===== config.mk =====
export PLATFORM = asap7
export DESIGN_NAME = uart_rx_dma
export DESIGN_NICKNAME = d
export VERILOG_FILES = /design/src/rtl/uart_rx_dma.sv
export SDC_FILE = /design/constraint.sdc
export NUM_CORES = 1
export LEC_CHECK = 0
export ABC_AREA = 1
export BUFFER_PORTS_ARGS = -buffer_cell BUFx2_ASAP7_75t_R
export CAP_MARGIN = 0
export CORE_MARGIN = 0.75
export CORE_UTILIZATION = 36
export CORNER = TC
export DETAILED_ROUTE_END_ITERATION = 8
export GPL_ROUTABILITY_DRIVEN = 1
export SKIP_CTS_REPAIR_TIMING = 1
export SYNTH_ARGS = -nofsm -noshare
export SYNTH_HDL_FRONTEND = slang
export SYNTH_SLANG_ARGS = --single-unit
export TNS_END_PERCENT = 10

===== constraint.sdc =====
# times in ps, capacitances in fF
create_clock -name clock -period 380 [get_ports clock]
set_input_delay 76 -clock clock [delete_from_list [all_inputs] [get_ports clock]]
set_output_delay 76 -clock clock [all_outputs]
set_load 3 [all_outputs]

===== src/rtl/uart_rx_dma.sv =====
// UART receive DMA: deserialises 8N1 frames from rxd and writes each byte
// to consecutive addresses of a byte-wide memory, counting down a length.
module uart_rx_dma #(
  parameter int Clock = 50000000,
  parameter int Baud  = 9600
) (
  input  logic       clock,
  input  logic       reset,
  input  logic       rxd,
  input  logic       start,
  input  logic [7:0] leng,
  output logic [7:0] addr,
  output logic [7:0] data,
  output logic       wren,
  output logic [7:0] stat,
  output logic       busy,
  output logic       done,
  output logic       ferr
);

  localparam int Div  = Clock / Baud;
  localparam int CntW = (Div > 1) ? $clog2(Div) : 1;
  localparam logic [CntW-1:0] DivM1  = CntW'(Div - 1);
  localparam logic [CntW-1:0] HalfM1 = CntW'(Div / 2 - 1);

  typedef enum logic [1:0] {IDLE, START, DATA, STOP} state_t;

  state_t          state, state_n;
  logic [CntW-1:0] cnt, cnt_n;
  logic [2:0]      bit_idx, bit_idx_n;
  logic [7:0]      shreg, shreg_n;
  logic            err_wait, err_wait_n;
  logic            rx_meta, rxs;
  logic            rx_valid, rx_ferr;
  logic            expire;

  // Two-flop synchronizer for the asynchronous serial input, idles high.
  always_ff @(posedge clock or posedge reset) begin
    if (reset) begin
      rx_meta <= 1'b1;
      rxs     <= 1'b1;
    end else begin
      rx_meta <= rxd;
      rxs     <= rx_meta;
    end
  end

  // Receiver state register, baud counter, bit index and shift register.
  always_ff @(posedge clock or posedge reset) begin
    if (reset) begin
      state    <= IDLE;
      cnt      <= '0;
      bit_idx  <= '0;
      shreg    <= '0;
      err_wait <= 1'b0;
    end else begin
      state    <= state_n;
      cnt      <= cnt_n;
      bit_idx  <= bit_idx_n;
      shreg    <= shreg_n;
      err_wait <= err_wait_n;
    end
  end

  assign expire = (cnt == '0);

  // Receiver next-state: frame timing, sampling and byte/error detection.
  always_comb begin
    state_n    = state;
    cnt_n      = cnt;
    bit_idx_n  = bit_idx;
    shreg_n    = shreg;
    err_wait_n = err_wait;
    rx_valid   = 1'b0;
    rx_ferr    = 1'b0;
    unique case (state)
      IDLE: begin
        // After a framing error the line must return high before a new
        // start edge is honoured, otherwise the low stop bit would retrigger.
        if (err_wait) begin
          if (rxs) err_wait_n = 1'b0;
        end else if (!rxs) begin
          state_n = START;
          cnt_n   = HalfM1;
        end
      end
      START: begin
        if (expire) begin
          if (rxs) begin
            state_n = IDLE;
          end else begin
            state_n   = DATA;
            cnt_n     = DivM1;
            bit_idx_n = '0;
          end
        end else begin
          cnt_n = cnt - 1'b1;
        end
      end
      DATA: begin
        if (expire) begin
          shreg_n = {rxs, shreg[7:1]};
          cnt_n   = DivM1;
          if (bit_idx == 3'd7) state_n = STOP;
          else bit_idx_n = bit_idx + 3'd1;
        end else begin
          cnt_n = cnt - 1'b1;
        end
      end
      STOP: begin
        if (expire) begin
          state_n = IDLE;
          if (rxs) begin
            rx_valid = 1'b1;
          end else begin
            rx_ferr    = 1'b1;
            err_wait_n = 1'b1;
          end
        end else begin
          cnt_n = cnt - 1'b1;
        end
      end
      default: state_n = IDLE;
    endcase
  end

  // DMA bookkeeping: start loads the transfer and overrides any byte
  // completing in the same cycle; the address/count step follows wren.
  always_ff @(posedge clock or posedge reset) begin
    if (reset) begin
      addr <= '0;
      data <= '0;
      wren <= 1'b0;
      stat <= '0;
      busy <= 1'b0;
      done <= 1'b0;
      ferr <= 1'b0;
    end else begin
      wren <= 1'b0;
      ferr <= rx_ferr;
      if (start) begin
        stat <= leng;
        addr <= '0;
        done <= (leng == 8'd0);
        busy <= (leng != 8'd0);
      end else begin
        if (wren) begin
          addr <= addr + 8'd1;
          stat <= stat - 8'd1;
          if (stat == 8'd1) begin
            busy <= 1'b0;
            done <= 1'b1;
          end
        end
        if (rx_valid && busy) begin
          wren <= 1'b1;
          data <= shreg;
        end
      end
    end
  end

endmodule


===== asap7_excerpts/config.mk =====
# Some lines of asap7/config.mk
# A value set with ?= is a default, which the design's own settings replace.
export DONT_USE_CELLS          = *x1p*_ASAP7* *xp*_ASAP7*
export DONT_USE_CELLS          += SDF* ICG*
export PLACE_DENSITY ?= 0.60
export MIN_ROUTING_LAYER       ?= M2
export MIN_CLK_ROUTING_LAYER   ?= M4
export MAX_ROUTING_LAYER       ?= M7

===== asap7_excerpts/tech.lef =====
# Some lines of asap7/lef/asap7_tech_1x_201209.lef
LAYER M2
  TYPE ROUTING ;
  DIRECTION HORIZONTAL ;
  WIDTH 0.018 ;
  PITCH 0.045 0.036 ;
END M2
LAYER M3
  TYPE ROUTING ;
  DIRECTION VERTICAL ;
  PITCH 0.036 ;
  WIDTH 0.018 ;
END M3
LAYER M4
  TYPE ROUTING ;
  DIRECTION HORIZONTAL ;
  PITCH 0.048 ;
  WIDTH 0.024 ;
END M4
LAYER M5
  TYPE ROUTING ;
  DIRECTION VERTICAL ;
  PITCH 0.048 ;
  WIDTH 0.024 ;
END M5
LAYER M6
  TYPE ROUTING ;
  DIRECTION HORIZONTAL ;
  PITCH 0.064 ;
  WIDTH 0.032 ;
END M6
LAYER M7
  TYPE ROUTING ;
  DIRECTION VERTICAL ;
  PITCH 0.064 ;
  WIDTH 0.032 ;
  TYPE ROUTING ;
  DIRECTION VERTICAL ;
END M7
# Some lines of asap7/lef/asap7sc7p5t_28_R_1x_220121a.lef
SITE asap7sc7p5t
  CLASS CORE ;
  SIZE 0.054 BY 0.270 ;
END asap7sc7p5t

===== asap7_excerpts/setRC.tcl =====
# Some lines of asap7/setRC.tcl
# kohm/um and fF/um, for estimates until the routed wires are extracted.
set_layer_rc -layer M2 -resistance 4.62311E-02 -capacitance 1.84542E-01
set_layer_rc -layer M3 -resistance 3.63251E-02 -capacitance 1.53955E-01
set_layer_rc -layer M4 -resistance 2.03083E-02 -capacitance 1.89434E-01
set_layer_rc -layer M5 -resistance 1.93005E-02 -capacitance 1.71593E-01
set_layer_rc -layer M6 -resistance 1.18619E-02 -capacitance 1.76146E-01
set_layer_rc -layer M7 -resistance 1.25311E-02 -capacitance 1.47030E-01
set_wire_rc -signal -resistance 3.23151E-02 -capacitance 1.73323E-01
set_wire_rc -clock -resistance 5.13971E-02 -capacitance 1.44549E-01

===== asap7_excerpts/cells.lib =====
/* An excerpt, not the whole library; the values are those that the flow read. It holds, for a
   selection of cell families, the type with the most total area after synthesis of the first run.
   Some cells of the worst setup path after synthesis of the first run are included. Delay tables
   are given for some arcs of that path. Further tables are examples, with their first few index
   points only. All files have the units and conditions of the first. Other cells, attributes and
   tables are omitted. */
/* asap7/lib/NLDM/asap7sc7p5t_AO_RVT_TT_nldm_211120.lib.gz */
library (asap7sc7p5t_AO_RVT_TT_nldm_211120) {
  delay_model : table_lookup;
  capacitive_load_unit (1,ff);
  leakage_power_unit : "1pW";
  time_unit : "1ps";
  voltage_unit : "1V";
  nom_temperature : 25;
  nom_voltage : 0.7;
  operating_conditions (PVT_0P7V_25C) {
    process : 1;
    temperature : 25;
    voltage : 0.7;
  }
  cell (AO21x1_ASAP7_75t_R) {
    area : 0.08748;
    leakage_power () {
      value : 121.333;
    }
    pin (Y) {
      direction : output;
      function : "(A1 * A2) + (B)";
    }
    pin (A1) {
      direction : input;
      capacitance : 0.556025;
      rise_capacitance : 0.556025;
      fall_capacitance : 0.547479;
    }
    pin (A2) {
      direction : input;
      capacitance : 0.57002;
      rise_capacitance : 0.57002;
      fall_capacitance : 0.56961;
    }
    pin (B) {
      direction : input;
      capacitance : 0.570737;
      rise_capacitance : 0.56451;
      fall_capacitance : 0.570737;
    }
  }
}
/* asap7/lib/NLDM/asap7sc7p5t_INVBUF_RVT_TT_nldm_220122.lib.gz */
library (asap7sc7p5t_INVBUF_RVT_TT_nldm_211120) {
  cell (INVx1_ASAP7_75t_R) {
    area : 0.04374;
    leakage_power () {
      value : 51.1588;
    }
    pin (Y) {
      direction : output;
      function : "!A";
    }
    pin (A) {
      direction : input;
      capacitance : 0.619928;
      rise_capacitance : 0.619928;
      fall_capacitance : 0.619647;
    }
  }
}
/* asap7/lib/NLDM/asap7sc7p5t_SEQ_RVT_TT_nldm_220123.lib */
library (asap7sc7p5t_SEQ_RVT_TT_nldm_220123) {
  lu_table_template (delay_template_7x7) {
    variable_1 : input_net_transition;
    variable_2 : total_output_net_capacitance;
  }
  power_lut_template (passive_power_template_7x1) {
    variable_1 : input_transition_time;
  }
  cell (DFFASRHQNx1_ASAP7_75t_R) {
    area : 0.37908;
    leakage_power () {
      value : 288.555;
    }
    pin (QN) {
      direction : output;
      function : "IQN";
      timing () {
        related_pin : "CLK";
        timing_sense : non_unate;
        timing_type : rising_edge;
        cell_fall (delay_template_7x7) {
          index_1 ("5, 10, 20, 40, 80, 160, 320");
          index_2 ("0.72, 1.44, 2.88, 5.76, 11.52, 23.04, 46.08");
          values ( \
            "52.3163, 58.133, 67.2161, 80.6453, 102.26, 141.037, 216.121", \
            "54.0278, 59.8579, 68.9454, 82.3745, 103.994, 142.767, 217.848", \
            "57.3852, 63.2169, 72.3062, 85.7377, 107.359, 146.133, 221.215", \
            "63.0432, 68.8819, 77.9739, 91.4094, 113.046, 151.79, 226.828", \
            "71.2421, 77.1001, 86.1947, 99.6339, 121.274, 160.028, 235.072", \
            "82.509, 88.3227, 97.4044, 110.844, 132.466, 171.227, 246.26", \
            "97.6352, 103.419, 112.47, 125.896, 147.549, 186.348, 261.403" \
          );
        }
      }
    }
    pin (CLK) {
      direction : input;
      capacitance : 0.462899;
      rise_capacitance : 0.462899;
      fall_capacitance : 0.461096;
      internal_power () {
        when : "(!D * !RESETN * !SETN * !QN)";
        rise_power (passive_power_template_7x1) {
          index_1 ("5, 10, 20");
          values ( \
            "0.267014, 0.264108, 0.259228" \
          );
        }
      }
    }
    pin (D) {
      direction : input;
      capacitance : 0.561679;
      rise_capacitance : 0.561679;
      fall_capacitance : 0.558755;
    }
    pin (RESETN) {
      direction : input;
      capacitance : 0.73979;
      rise_capacitance : 0.73979;
      fall_capacitance : 0.737324;
    }
    pin (SETN) {
      direction : input;
      capacitance : 1.07945;
      rise_capacitance : 1.07724;
      fall_capacitance : 1.07945;
    }
    ff (IQN,IQNN) {
      clear : "!SETN";
      clocked_on : "CLK";
      next_state : "!D";
      preset : "!RESETN";
    }
  }
}
/* asap7/lib/NLDM/asap7sc7p5t_SIMPLE_RVT_TT_nldm_211120.lib.gz */
library (asap7sc7p5t_SIMPLE_RVT_TT_nldm_211120) {
  lu_table_template (delay_template_7x7_x1) {
    variable_1 : input_net_transition;
    variable_2 : total_output_net_capacitance;
  }
  cell (AND2x4_ASAP7_75t_R) {
    area : 0.1458;
    pin (Y) {
      direction : output;
      function : "(A * B)";
      timing () {
        related_pin : "B";
        timing_sense : positive_unate;
        timing_type : combinational;
        cell_fall (delay_template_7x7_x1) {
          index_1 ("5, 10, 20, 40, 80, 160, 320");
          index_2 ("2.88, 5.76, 11.52, 23.04, 46.08, 92.16, 184.32");
          values ( \
            "18.3162, 21.3482, 26.6195, 36.3017, 55.1706, 92.8013, 167.824", \
            "19.9531, 23.0185, 28.2811, 37.9827, 56.8738, 94.4759, 169.524", \
            "23.5853, 26.6441, 31.7598, 41.4438, 60.4536, 98.0235, 173.079", \
            "29.9107, 33.0329, 38.357, 48.0821, 66.9339, 104.49, 179.53", \
            "38.7101, 42.114, 47.6299, 57.5061, 76.3985, 113.999, 188.973", \
            "51.1006, 54.7865, 60.7765, 70.838, 89.8479, 127.557, 202.445", \
            "68.4431, 72.7594, 79.2852, 89.8106, 108.917, 146.392, 221.453" \
          );
        }
      }
    }
    pin (A) {
      direction : input;
      capacitance : 1.02282;
      rise_capacitance : 1.02282;
      fall_capacitance : 1.00014;
    }
    pin (B) {
      direction : input;
      capacitance : 0.986417;
      rise_capacitance : 0.98545;
      fall_capacitance : 0.986417;
    }
  }
  cell (NAND2x1_ASAP7_75t_R) {
    area : 0.08748;
    leakage_power () {
      value : 91.2355;
    }
    pin (Y) {
      direction : output;
      function : "(!A) + (!B)";
    }
    pin (A) {
      direction : input;
      capacitance : 0.990183;
      rise_capacitance : 0.990183;
      fall_capacitance : 0.953971;
    }
    pin (B) {
      direction : input;
      capacitance : 0.990331;
      rise_capacitance : 0.988843;
      fall_capacitance : 0.990331;
    }
  }
  cell (NOR2x1_ASAP7_75t_R) {
    area : 0.08748;
    leakage_power () {
      value : 82.0628;
    }
    pin (Y) {
      direction : output;
      function : "(!A * !B)";
    }
    pin (A) {
      direction : input;
      capacitance : 1.00136;
      rise_capacitance : 0.963743;
      fall_capacitance : 1.00136;
    }
    pin (B) {
      direction : input;
      capacitance : 1.01718;
      rise_capacitance : 1.01718;
      fall_capacitance : 1.01471;
    }
  }
  cell (NOR2x2_ASAP7_75t_R) {
    area : 0.1458;
    pin (Y) {
      direction : output;
      function : "(!A * !B)";
      timing () {
        related_pin : "A";
        timing_sense : negative_unate;
        timing_type : combinational;
        cell_fall (delay_template_7x7_x1) {
          index_1 ("5, 10, 20, 40, 80, 160, 320");
          index_2 ("1.44, 2.88, 5.76, 11.52, 23.04, 46.08, 92.16");
          values ( \
            "8.76278, 11.2455, 16.0231, 25.4734, 44.2764, 81.7924, 156.787", \
            "10.4477, 12.9059, 17.7242, 27.2258, 45.9804, 83.4659, 158.431", \
            "13.5865, 16.426, 21.2654, 30.7164, 49.3939, 86.9304, 161.945", \
            "18.053, 21.9103, 27.9938, 37.7915, 56.8479, 94.0475, 168.771", \
            "24.284, 29.2631, 37.7358, 50.7992, 71.1425, 108.77, 183.167", \
            "32.8852, 39.7277, 51.1371, 69.0059, 96.1744, 137.75, 212.391", \
            "44.9719, 53.9471, 69.1675, 93.7369, 130.099, 186.405, 269.296" \
          );
        }
      }
    }
    pin (A) {
      direction : input;
      capacitance : 1.93079;
      rise_capacitance : 1.86264;
      fall_capacitance : 1.93079;
    }
    pin (B) {
      direction : input;
      capacitance : 2.05083;
      rise_capacitance : 2.05083;
      fall_capacitance : 2.04352;
    }
  }
}

Cells and area after synthesis of the first run, for the excerpt's cell types.
Cells by type: DFFASRHQNx1 (number 57, area 21.608 µm²); NOR2x1 (number 41, area 3.587 µm²); AO21x1 (number 31, area 2.712 µm²); INVx1 (number 59, area 2.581 µm²); NAND2x1 (number 23, area 2.012 µm²); NOR2x2 (number 3, area 0.437 µm²); AND2x4 (number 1, area 0.146 µm²); types not in the excerpt (26) (number 107, area 12.408 µm²); all cells (number 322, area 45.490 µm²).

Cell delays on the worst setup path before layout of the first run. Ideal clock, no wire load.

Path kind: reg-to-reg. Clock arrival at the launching flip-flop: 0.0 ps.

Arc by arc: DFFASRHQNx1 (arc CLK -> QN, edge in and out rise -> fall, slew at the input 0.0 ps, fanout 4, load capacitance 3.97 fF, arc delay 70.6 ps, arrival at the output 70.6 ps); NAND2x2 (arc A -> Y, edge in and out fall -> rise, slew at the input 45.1 ps, fanout 4, load capacitance 4.03 fF, arc delay 29.3 ps, arrival at the output 99.8 ps); NOR2x2 (arc A -> Y, edge in and out rise -> fall, slew at the input 32.1 ps, fanout 5, load capacitance 6.15 fF, arc delay 26.0 ps, arrival at the output 125.8 ps); NAND2x2 (arc A -> Y, edge in and out fall -> rise, slew at the input 30.1 ps, fanout 7, load capacitance 7.59 fF, arc delay 32.0 ps, arrival at the output 157.9 ps); NOR2x2 (arc B -> Y, edge in and out rise -> fall, slew at the input 42.9 ps, fanout 2, load capacitance 4.38 fF, arc delay 23.7 ps, arrival at the output 181.6 ps); BUFx12f (arc A -> Y, edge in and out fall -> fall, slew at the input 25.3 ps, fanout 10, load capacitance 8.34 fF, arc delay 24.3 ps, arrival at the output 205.9 ps); AND2x4 (arc B -> Y, edge in and out fall -> fall, slew at the input 10.6 ps, fanout 8, load capacitance 9.40 fF, arc delay 26.5 ps, arrival at the output 232.4 ps); BUFx12f (arc A -> Y, edge in and out fall -> fall, slew at the input 20.8 ps, fanout 10, load capacitance 7.60 fF, arc delay 22.6 ps, arrival at the output 255.1 ps); NAND2x2 (arc B -> Y, edge in and out fall -> rise, slew at the input 9.9 ps, fanout 1, load capacitance 0.57 fF, arc delay 8.4 ps, arrival at the output 263.5 ps); OA21x2 (arc B -> Y, edge in and out rise -> rise, slew at the input 18.5 ps, fanout 1, load capacitance 0.56 fF, arc delay 22.6 ps, arrival at the output 286.1 ps).

Data arrival time: 286.1 ps. Data required time: 361.2 ps. Setup slack: 75.1 ps.

==> results of run 1 <==
==> routing by layer <==
metal	part of all wire, %	vias up
M4	6.8	32
M5	3.2	0
M3	49	121
M6	0	0
M7	0	-
M1	-	1185
M2	41	1674
==> worst min path at each step <==
stage	to	slack, ps	cells after the start
2_1_floorplan	rxs	47	1
5_1_grt	rx_meta	9	1
4_1_cts	rx_meta	12	1
3_3_place_gp	rxs	47	1
6_report	rx_meta	14	1
3_5_place_dp	rxs	47	1
==> kinds of logic (layout without fill, tap and decap cells) <==
family | count (synthesis) | count (layout) | synth area share (%)
simple gates | 109 | 109 | 22.8
compound gates | 83 | 83 | 19.8
buf+inv | 66 | 117 | 7.66
flops | 57 | 57 | 47.5
xor+xnor | 6 | 6 | 2.12
other cells | 1 | 57 | 0.0962
==> through the flow <==
stage          hold WS [ps]  std cells
2_1_floorplan          46.6        378
3_3_place_gp           46.7        495
3_5_place_dp           47.5        495
4_1_cts                11.9        511
5_1_grt                8.82        511
6_report               14.2        511
==> worst reg2reg max path, delay by kind of cell (launching register included) <==
family           cells  stage delay [ps]
flip-flops           1               78
AND/OR/NAND/NOR      5              181
AO/OA/AOI/OAI        2               44
==> cell type report <==
type                            instances  area share (%)
Timing Repair Buffer                   41            5.65
Multi-Input combinational cell        198            37.4
Inverter                               60            4.90
Clock buffer                           13            2.89
Clock inverter                          3           0.456
Tap cell                               82            4.39
Tie cell                               57            4.58
Sequential cell                        57            39.7
==> flip-flops by register name (all words and copies together) (netlist names), 2 cells and up <==
name	cells
shreg	8
addr	8
stat	8
state	2
bit_idx	3
data	8
cnt	13
==> power groups by stage <==
stage               Clock, mW  Combinational, mW  Sequential (mW)
floorplan                   0             0.0241            0.124
global placement            0             0.0319            0.124
finish                  0.147             0.0321            0.121
global route            0.155             0.0341            0.121
detailed placement          0             0.0321            0.124
CTS                     0.150             0.0323            0.120
==> synth_stat cells, drive strengths merged, types with 2 or more instances <==
| cell | number | area (um^2) |
|---|---|---|
| AND2 | 9 | 0.846 |
| AND3 | 11 | 0.962 |
| AND4 | 2 | 0.204 |
| AO21 | 31 | 2.71 |
| AO22 | 3 | 0.394 |
| AO221 | 2 | 0.292 |
| AOI21 | 7 | 0.816 |
| AOI22 | 7 | 1.02 |
| BUF | 6 | 0.831 |
| DFFASRHQN | 57 | 21.6 |
| INV | 60 | 2.65 |
| NAND2 | 27 | 2.60 |
| NAND3 | 3 | 0.481 |
| NOR2 | 44 | 4.02 |
| OA21 | 15 | 1.53 |
| OAI21 | 14 | 1.63 |
| OAI22 | 2 | 0.292 |
| OR3 | 8 | 0.700 |
| OR4 | 2 | 0.204 |
| XOR2 | 5 | 0.802 |
==> results.py, run 1 <==
metrics = {
    "timing": {
        "timing.final.setup_violations": 0,
        "timing.clock.skew_ps": 3.98,
        "tns_ps": 0,
        "rsz0062_at_grt": "no",
        "fin_ws_ps": 59.0,
        "max_freq_ghz": 3.12,
        "finalCritPeriodShare_pct": 84.5,
        "hold_viol": 0,
        "timing.max_slew.rel_slack_pct": 58.4,
        "tightestPinTransition_ps": 133,
        "finalMaxSlewViolations": 0,
        "layout_min_cycle_time_ps": 321,
    },
    "cts": {
        "tritoncts.num_buffers": 9,
        "cts_root_buffer": "BUFx4_ASAP7_75t_R",
        "clk_latency_ps": 62,
        "cts_tree": "done",
        "clock_tree.htree_level_count": 3,
        "clock_sink_count": 57,
        "worst_setup_hold_path_clk_slew_ps": 20,
        "cts-root-to-sink-buffers": 2,
    },
    "worst_setup_path": {
        "criticalPathCategory": "flip-flop to flip-flop",
        "worst-r2r-setup-slack_ps": 59,
        "regToRegStartpoint": "cnt[0]",
        "worst-path-buf-inv": 0,
        "max_stage_delay_ps": 78,
        "reg2regPathDepth": 7,
        "worstSetupEndpointType": "flip-flop",
        "worst-endpoint-required_ps": 422,
        "cp_cell_sequence": "NAND2x2 -> NOR2x2 -> NAND2x2 -> NOR2x2 -> NAND2x1 -> OAI21x1 -> AOI22x1",
        "regToRegEndpoint": "cnt[11]",
        "critical_path_startpoint_category": "flip-flop",
        "crit_path_end": "cnt[11]",
        "startpoint": "cnt[0]",
        "critical_path_peak_fanout": 11,
        "crit_arrival_ps": 363,
        "worst_path_cell_with_the_longest_stage_delay": "DFFASRHQNx1_ASAP7_75t_R",
        "critical_path_cell_count": 7,
        "cp_top_family": "simple AND/OR/NAND/NOR gates",
    },
    "drt": {
        "routedWlPerCell_um": 1.46,
        "m3WireLength_um": 362,
        "avgViaCountPerCell": 5.89,
        "drt_pass1_iterations": 3,
        "total_drc_errors_in_the_routed_layout": 0,
        "detail-route-antenna-nets": 0,
        "detailroute.wirelength.m4_um": 51,
        "routed_wirelength_um": 745,
        "route.vias.total": 3012,
        "initialDrtViolationCount": 50,
        "wl_m2_um": 306,
    },
    "pwr": {
        "combPwrFrac_pct": 10.7,
        "seqPwrFrac_pct": 40.3,
        "internal-power_uw": 208,
        "power.leakage_nw": 39.3,
        "p_sw_uw": 91.0,
        "clock_power_share_pct": 49.0,
        "power_per_standard_cell_area_nw_per_um2": 5500,
        "report.power.total_uw": 299,
        "sw_frac_of_total_pct": 30.4,
        "vdd.ir_drop.worst_mv": 3.69,
    },
    "floorplanning": {
        "die-area_um2": 162,
        "initial_utilization_pct": 36.6,
        "design.core.area_um2": 124,
        "io-pin-count": 40,
        "chipWidth_um": 12.7,
        "die_h_um": 12.7,
        "std_cell_rows": 41,
    },
    "grt": {
        "grt_max_degree": 31,
        "grt_usage_pct": 6.06,
        "global_route.overflow_total": 0,
        "use_m2_pct": 13.4,
        "wire_length_of_the_first_global_routing_pass_um": 1280,
        "grt_util_m3_pct": 11.8,
        "grt_util_m4_pct": 2.77,
        "grt_busiest_layer": "M2",
        "grt_pass1_vias": 2896,
    },
    "run": {
        "maxCapViolations": 0,
    },
    "final_layout": {
        "layout.filler_cells": 634,
        "seq_area_um2": 21.6,
        "multiInputGateArea_um2": 20.4,
        "fin_nets": 436,
        "final_common_cell": "INVx1_ASAP7_75t_R",
        "final_layout_size_suffix_gt1_share_pct": 22.8,
        "post-route-util_pct": 43.8,
        "layout-area-overhead-vs-synth_pct": 19.6,
        "post-route-cell-area_um2": 54.4,
        "most-common-layout-cells": "INVx1_ASAP7_75t_R, DFFASRHQNx1_ASAP7_75t_R, TIEHIx1_ASAP7_75t_R, NOR2x1_ASAP7_75t_R, BUFx2_ASAP7_75t_R",
        "num_antenna_cells": 0,
    },
    "yosys": {
        "synth_flop_cell": "DFFASRHQNx1_ASAP7_75t_R",
        "ys_seq_elements": 57,
        "synth_sequential_area_ratio_pct": 47.5,
        "synthArstFlopShare_pct": 100,
        "avg_cell_area_syn_um2": 0.141,
        "synth.distinct_cells": 33,
        "synthesis.area_um2": 45.5,
        "synth.yosys.warnings": 1,
        "post_synthesis_cell_count": 322,
    },
    "place": {
        "worst_slack_after_detailed_placement_ps": 55.5,
        "place_congestion": 0.550,
        "post_dp_cell_area_um2": 52.6,
        "hpwlAfterDp_um": 550,
        "numPortBuffers": 39,
    },
    "worst_hold_path": {
        "hp-class": "input port to flip-flop",
        "worst_hold_startpoint": "rxd",
    },
    "run_status": {
        "run_status": "finished clean",
    },
}
No activity file was read; power rests on OpenSTA's default activity.
==> run 2: changes to the inputs <==
- clock period: 380 -> 330 ps (I/O delays scaled with it)
==> run 2 against run 1 <==
Compared with the run above: flip-flop and latch count did not move; final area grew 0.29%; global-route usage is 0.14 points higher; die area unchanged; non-clock buffer count grew 5; combinational power grew 16%; sequential power rose by 15%; clock skew increased by 0.42 ps; critical endpoint unchanged; count of clock-buffer cells in the layout rose by 1; maximum frequency grew 5.4%.
==> results.py, run 2 (synthesis gave the netlist of run 1 again) <==
metrics = {
    "floorplanning": {
        "die_h_um": 12.7,
        "std_cell_rows": 41,
        "design.core.area_um2": 124,
        "chipWidth_um": 12.7,
        "initial_utilization_pct": 36.6,
        "die-area_um2": 162,
        "io-pin-count": 40,
    },
    "worst_setup_path": {
        "crit_arrival_ps": 346,
        "worst_path_cell_with_the_longest_stage_delay": "DFFASRHQNx1_ASAP7_75t_R",
        "regToRegEndpoint": "cnt[11]",
        "worst-endpoint-required_ps": 371,
        "worst-r2r-setup-slack_ps": 25,
        "worstSetupEndpointType": "flip-flop",
        "critical_path_startpoint_category": "flip-flop",
        "reg2regPathDepth": 7,
        "cp_cell_sequence": "NAND2x2 -> NOR2x2 -> NAND2x2 -> NOR2x2 -> NAND2x1 -> OAI21x1 -> AOI22x1",
        "criticalPathCategory": "flip-flop to flip-flop",
        "regToRegStartpoint": "cnt[0]",
        "critical_path_peak_fanout": 7,
        "max_stage_delay_ps": 78,
    },
    "worst_hold_path": {
        "worstHoldPathCells": 2,
        "hp-class": "input port to flip-flop",
        "hold_end": "rx_meta",
        "worst_hold_startpoint": "rxd",
    },
    "grt": {
        "global_route.overflow_total": 0,
        "grt_pass1_vias": 2862,
        "wire_length_of_the_first_global_routing_pass_um": 1290,
        "grt_max_degree": 31,
        "grt_usage_pct": 6.20,
    },
    "final_layout": {
        "final_layout_size_suffix_gt1_share_pct": 23.7,
        "register_bank_with_the_most_flops": "cnt",
        "layout-area-overhead-vs-synth_pct": 20.0,
        "most-common-layout-cells": "INVx1_ASAP7_75t_R, DFFASRHQNx1_ASAP7_75t_R, TIEHIx1_ASAP7_75t_R, BUFx2_ASAP7_75t_R, NOR2x1_ASAP7_75t_R",
        "final_common_cell": "INVx1_ASAP7_75t_R",
        "fin_nets": 441,
        "layout.filler_cells": 694,
        "max_ffs_per_register": 13,
        "num_antenna_cells": 0,
        "post-route-cell-area_um2": 54.6,
    },
    "cts": {
        "cts-root-to-sink-buffers": 2,
        "clock_tree.htree_level_count": 3,
        "tritoncts.num_buffers": 9,
        "clock_sink_count": 57,
        "cts_root_buffer": "BUFx4_ASAP7_75t_R",
        "worst_setup_hold_path_clk_slew_ps": 19,
        "clk_latency_ps": 62,
        "cts_tree": "done",
    },
    "drt": {
        "total_drc_errors_in_the_routed_layout": 0,
        "avgViaCountPerCell": 5.92,
        "drt_pass1_iterations": 2,
        "routedWlPerCell_um": 1.46,
        "routed_wirelength_um": 755,
        "route.vias.total": 3056,
        "initialDrtViolationCount": 69,
        "detail-route-antenna-nets": 0,
    },
    "timing": {
        "rsz0062_at_grt": "no",
        "final.hold.worst_slack_ps": 21.3,
        "tightestPinTransition_ps": 140,
        "max_freq_ghz": 3.28,
        "timing.final.setup_violations": 0,
        "tns_ps": 0,
        "timing.clock.skew_ps": 4.40,
        "timing.max_slew.rel_slack_pct": 56.3,
        "finalMaxSlewViolations": 0,
        "hold_viol": 0,
        "layout_min_cycle_time_ps": 305,
        "finalCritPeriodShare_pct": 92.3,
    },
    "place": {
        "numPortBuffers": 39,
        "place_congestion": 0.552,
        "post_dp_cell_area_um2": 52.9,
        "hpwlAfterDp_um": 548,
    },
    "pwr": {
        "power.leakage_nw": 39.7,
        "combPwrFrac_pct": 11.4,
        "p_sw_uw": 101,
        "internal-power_uw": 224,
        "vdd.ir_drop.worst_mv": 3.33,
        "clock_power_share_pct": 45.9,
        "power_per_standard_cell_area_nw_per_um2": 5960,
        "sw_frac_of_total_pct": 31.0,
        "seqPwrFrac_pct": 42.7,
    },
    "run": {
        "maxCapViolations": 0,
    },
    "run_status": {
        "run_status": "finished clean",
    },
}
-- run 2: cell types whose count changed in the layout (fill, tap and decap cells not counted), sizes merged --
| cell | previous run | this run |
|---|---|---|
| BUF | 54 | 60 |
| INV | 63 | 62 |
-- run 2: cell type report --
class	count	area, um^2	area share [%]
Multi-Input combinational cell	198	20.4	37.3
Inverter	60	2.67	4.89
Clock inverter	2	0.146	0.267
Timing Repair Buffer	46	3.50	6.41
Tap cell	82	2.39	4.38
Sequential cell	57	21.6	39.6
Clock buffer	14	1.41	2.59
Tie cell	57	2.49	4.57
-- run 2: metrics by stage --
stage / power [mW] / worst slack [ps] / utilization, % / cells
2_1_floorplan: 0.170 / 25.1 / - / 378
3_3_place_gp: 0.180 / 26.0 / 42.6 / 499
3_5_place_dp: 0.180 / 20.5 / 42.6 / 499
4_1_cts: 0.329 / 23.4 / 43.8 / 515
5_1_grt: 0.339 / 9.43 / 43.9 / 516
6_report: 0.325 / 25.5 / 43.9 / 516
-- run 2: critical path, delay by kind of cell (launching register included) --
kind	cells	cell delay, ps
flops	1	78
compound gates	2	40
simple gates	5	164
-- run 2: worst max path at each step --
stage	from	end	slack, ps	cells after the start
final	cnt[0]	cnt[11]	25	7
after global routing	cnt[0]	cnt[11]	9	7
after CTS	cnt[0]	cnt[11]	23	7
after detailed placement	cnt[0]	cnt[3]	21	7
after global placement	cnt[0]	cnt[3]	26	7
after floorplan	cnt[0]	shreg[1]	25	9
-- run 2: power groups by stage --
stage / Clock (mW) / Combinational [mW] / Sequential (mW)
finish: 0.149 / 0.0371 / 0.139
detailed placement: 0 / 0.0370 / 0.143
floorplan: 0 / 0.0277 / 0.142
global route: 0.161 / 0.0397 / 0.139
CTS: 0.153 / 0.0372 / 0.139
global placement: 0 / 0.0368 / 0.143
-- run 2: per-layer routing --
layer  vias up  global-route usage (%)  wire, um
M7           -                       0         0
M6           0                       0         0
M5           0                    2.57        28
M4          40                    2.33        49
M3         109                    11.7       358
M2        1712                    14.1       319
M1        1195                       -         -
==> run 3: changes to the inputs <==
- CAP_MARGIN: 0 -> 20
- CORE_UTILIZATION: 36 -> 50
- PLACE_DENSITY: not set -> 0.71
==> run 3 against run 2 <==
Compared with the run above: combinational power hardly changed; global-route usage is 1.9 points higher; first-iteration DRC count fell by 4.3%; final cell count is 1.4% lower; sequential share of layout area decreased by 0.084 points; register-to-register slack improved by 9 ps; count of clock-buffer cells in the layout did not move; die area shrank 25%; worst hold slack got worse by 0.35 ps; clock power hardly changed; non-clock buffer count rose by 6; critical path type unchanged; highest routed layer unchanged.
==> results.py, run 3 (synthesis gave the netlist of run 1 again) <==
metrics = {
    "cts": {
        "cts_root_buffer": "BUFx2_ASAP7_75t_R",
        "worst_setup_hold_path_clk_slew_ps": 26,
        "tritoncts.num_buffers": 9,
        "cts_tree": "done",
        "clock_sink_count": 57,
        "cts-root-to-sink-buffers": 2,
        "clk_latency_ps": 61,
        "clock_tree.htree_level_count": 3,
    },
    "drt": {
        "detailroute.wirelength.m4_um": 62,
        "detail-route-antenna-nets": 0,
        "m3WireLength_um": 354,
        "initialDrtViolationCount": 66,
        "total_drc_errors_in_the_routed_layout": 0,
        "avgViaCountPerCell": 6.03,
        "wl_m2_um": 293,
        "route.vias.total": 3068,
        "routedWlPerCell_um": 1.44,
        "routed_wirelength_um": 735,
        "drt_pass1_iterations": 3,
    },
    "worst_setup_path": {
        "worstSetupEndpointType": "flip-flop",
        "cp_top_family": "simple AND/OR/NAND/NOR gates",
        "max_stage_delay_ps": 80,
        "worst_path_cell_with_the_longest_stage_delay": "DFFASRHQNx1_ASAP7_75t_R",
        "critical_path_cell_count": 7,
        "critical_path_peak_fanout": 11,
        "cp_cell_sequence": "NAND2x2 -> NOR2x2 -> NAND2x2 -> NOR2x2 -> NAND2x1 -> OAI21x1 -> AOI22x1",
        "worst-path-buf-inv": 0,
        "criticalPathCategory": "flip-flop to flip-flop",
        "crit_arrival_ps": 336,
        "reg2regPathDepth": 7,
        "worst-endpoint-required_ps": 370,
        "critical_path_startpoint_category": "flip-flop",
    },
    "final_layout": {
        "fin_nets": 447,
        "post-route-util_pct": 60.9,
        "num_antenna_cells": 0,
        "final_common_cell": "INVx1_ASAP7_75t_R",
        "final_layout_size_suffix_gt1_share_pct": 24.6,
        "most-common-layout-cells": "INVx1_ASAP7_75t_R, DFFASRHQNx1_ASAP7_75t_R, TIEHIx1_ASAP7_75t_R, BUFx2_ASAP7_75t_R, NOR2x1_ASAP7_75t_R",
        "max_ffs_per_register": 13,
        "register_bank_with_the_most_flops": "cnt",
        "post-route-cell-area_um2": 54.7,
        "layout.cells.non_filler": 509,
        "layout-area-overhead-vs-synth_pct": 20.2,
    },
    "floorplanning": {
        "initial_utilization_pct": 50.6,
        "std_cell_rows": 35,
        "design.core.area_um2": 89.8,
        "die-area_um2": 122,
        "die_h_um": 11.0,
        "io-pin-count": 40,
        "chipWidth_um": 11.0,
    },
    "pwr": {
        "p_sw_uw": 99.8,
        "report.power.total_uw": 325,
        "vdd.ir_drop.worst_mv": 2.79,
        "power_per_standard_cell_area_nw_per_um2": 5940,
        "seqPwrFrac_pct": 42.5,
        "clock_power_share_pct": 46.0,
        "power.leakage_nw": 40.7,
        "internal-power_uw": 225,
        "combPwrFrac_pct": 11.5,
        "sw_frac_of_total_pct": 30.7,
    },
    "timing": {
        "fin_ws_ps": 34.4,
        "finalMaxSlewViolations": 0,
        "timing.clock.skew_ps": 5.87,
        "final.hold.worst_slack_ps": 21.0,
        "rsz0062_at_grt": "no",
        "layout_min_cycle_time_ps": 296,
        "tns_ps": 0,
        "tightestPinTransition_ps": 151,
        "finalCritPeriodShare_pct": 89.6,
        "max_freq_ghz": 3.38,
        "timing.max_slew.rel_slack_pct": 52.9,
        "hold_viol": 0,
        "timing.final.setup_violations": 0,
    },
    "run_status": {
        "run_status": "finished clean",
    },
    "grt": {
        "global_route.overflow_total": 0,
        "grt_max_degree": 33,
        "grt_usage_pct": 8.09,
        "wire_length_of_the_first_global_routing_pass_um": 1290,
        "grt_pass1_vias": 2892,
    },
    "run": {
        "maxCapViolations": 0,
    },
    "place": {
        "post_dp_cell_area_um2": 53.1,
        "hpwlAfterDp_um": 560,
        "place_congestion": 0.549,
        "placedCellCount": 493,
        "worst_slack_after_detailed_placement_ps": 32.2,
        "numPortBuffers": 39,
    },
    "worst_hold_path": {
        "hp-class": "input port to flip-flop",
        "worstHoldPathCells": 2,
    },
}
[run 3: layout make-up]
cell class	count	area [um^2]
well taps	70	2.04
flip-flops and latches	57	21.6
multi-input cells	198	20.4
fillers	498	35.1
tie cells	57	2.49
repair buffers	52	3.97
clock inverters	1	0.0729
clock buffers	14	1.49
inverters	60	2.67
[run 3: routing by layer]
layer | part of all wire (%) | global-route usage (%) | vias to the layer above
M1 | - | - | 1206
M2 | 40 | 18.9 | 1679
M3 | 48 | 15.8 | 151
M4 | 8.4 | 2.40 | 32
M5 | 3.4 | 2.77 | 0
M6 | 0 | 0 | 0
M7 | 0 | 0 | -
[run 3: final timing paths]
| check | slack (ps) | start | endpoint |
|---|---|---|---|
| max in group asynchronous | 209 | reset | data[6] |
| max | 34 | cnt[0] | cnt[11] |
| min reg2reg | 46 | rx_meta | rxs |
| min in group asynchronous | 29 | reset | addr[5] |
| min | 21 | rxd | rx_meta |
| max reg2reg | 34 | cnt[0] | cnt[11] |
[run 3: power groups by stage]
stage	Combinational, mW	Clock [mW]	Sequential [mW]
global route	0.0400	0.158	0.138
finish	0.0374	0.149	0.138
CTS	0.0373	0.152	0.138
global placement	0.0370	0	0.143
floorplan	0.0277	0	0.142
detailed placement	0.0372	0	0.143
[run 3: worst reg2reg max path: cells and delay by family (launching register included)]
kind            cells  stage delay, ps
compound gates      2              42
flops               1              80
simple gates        5             155
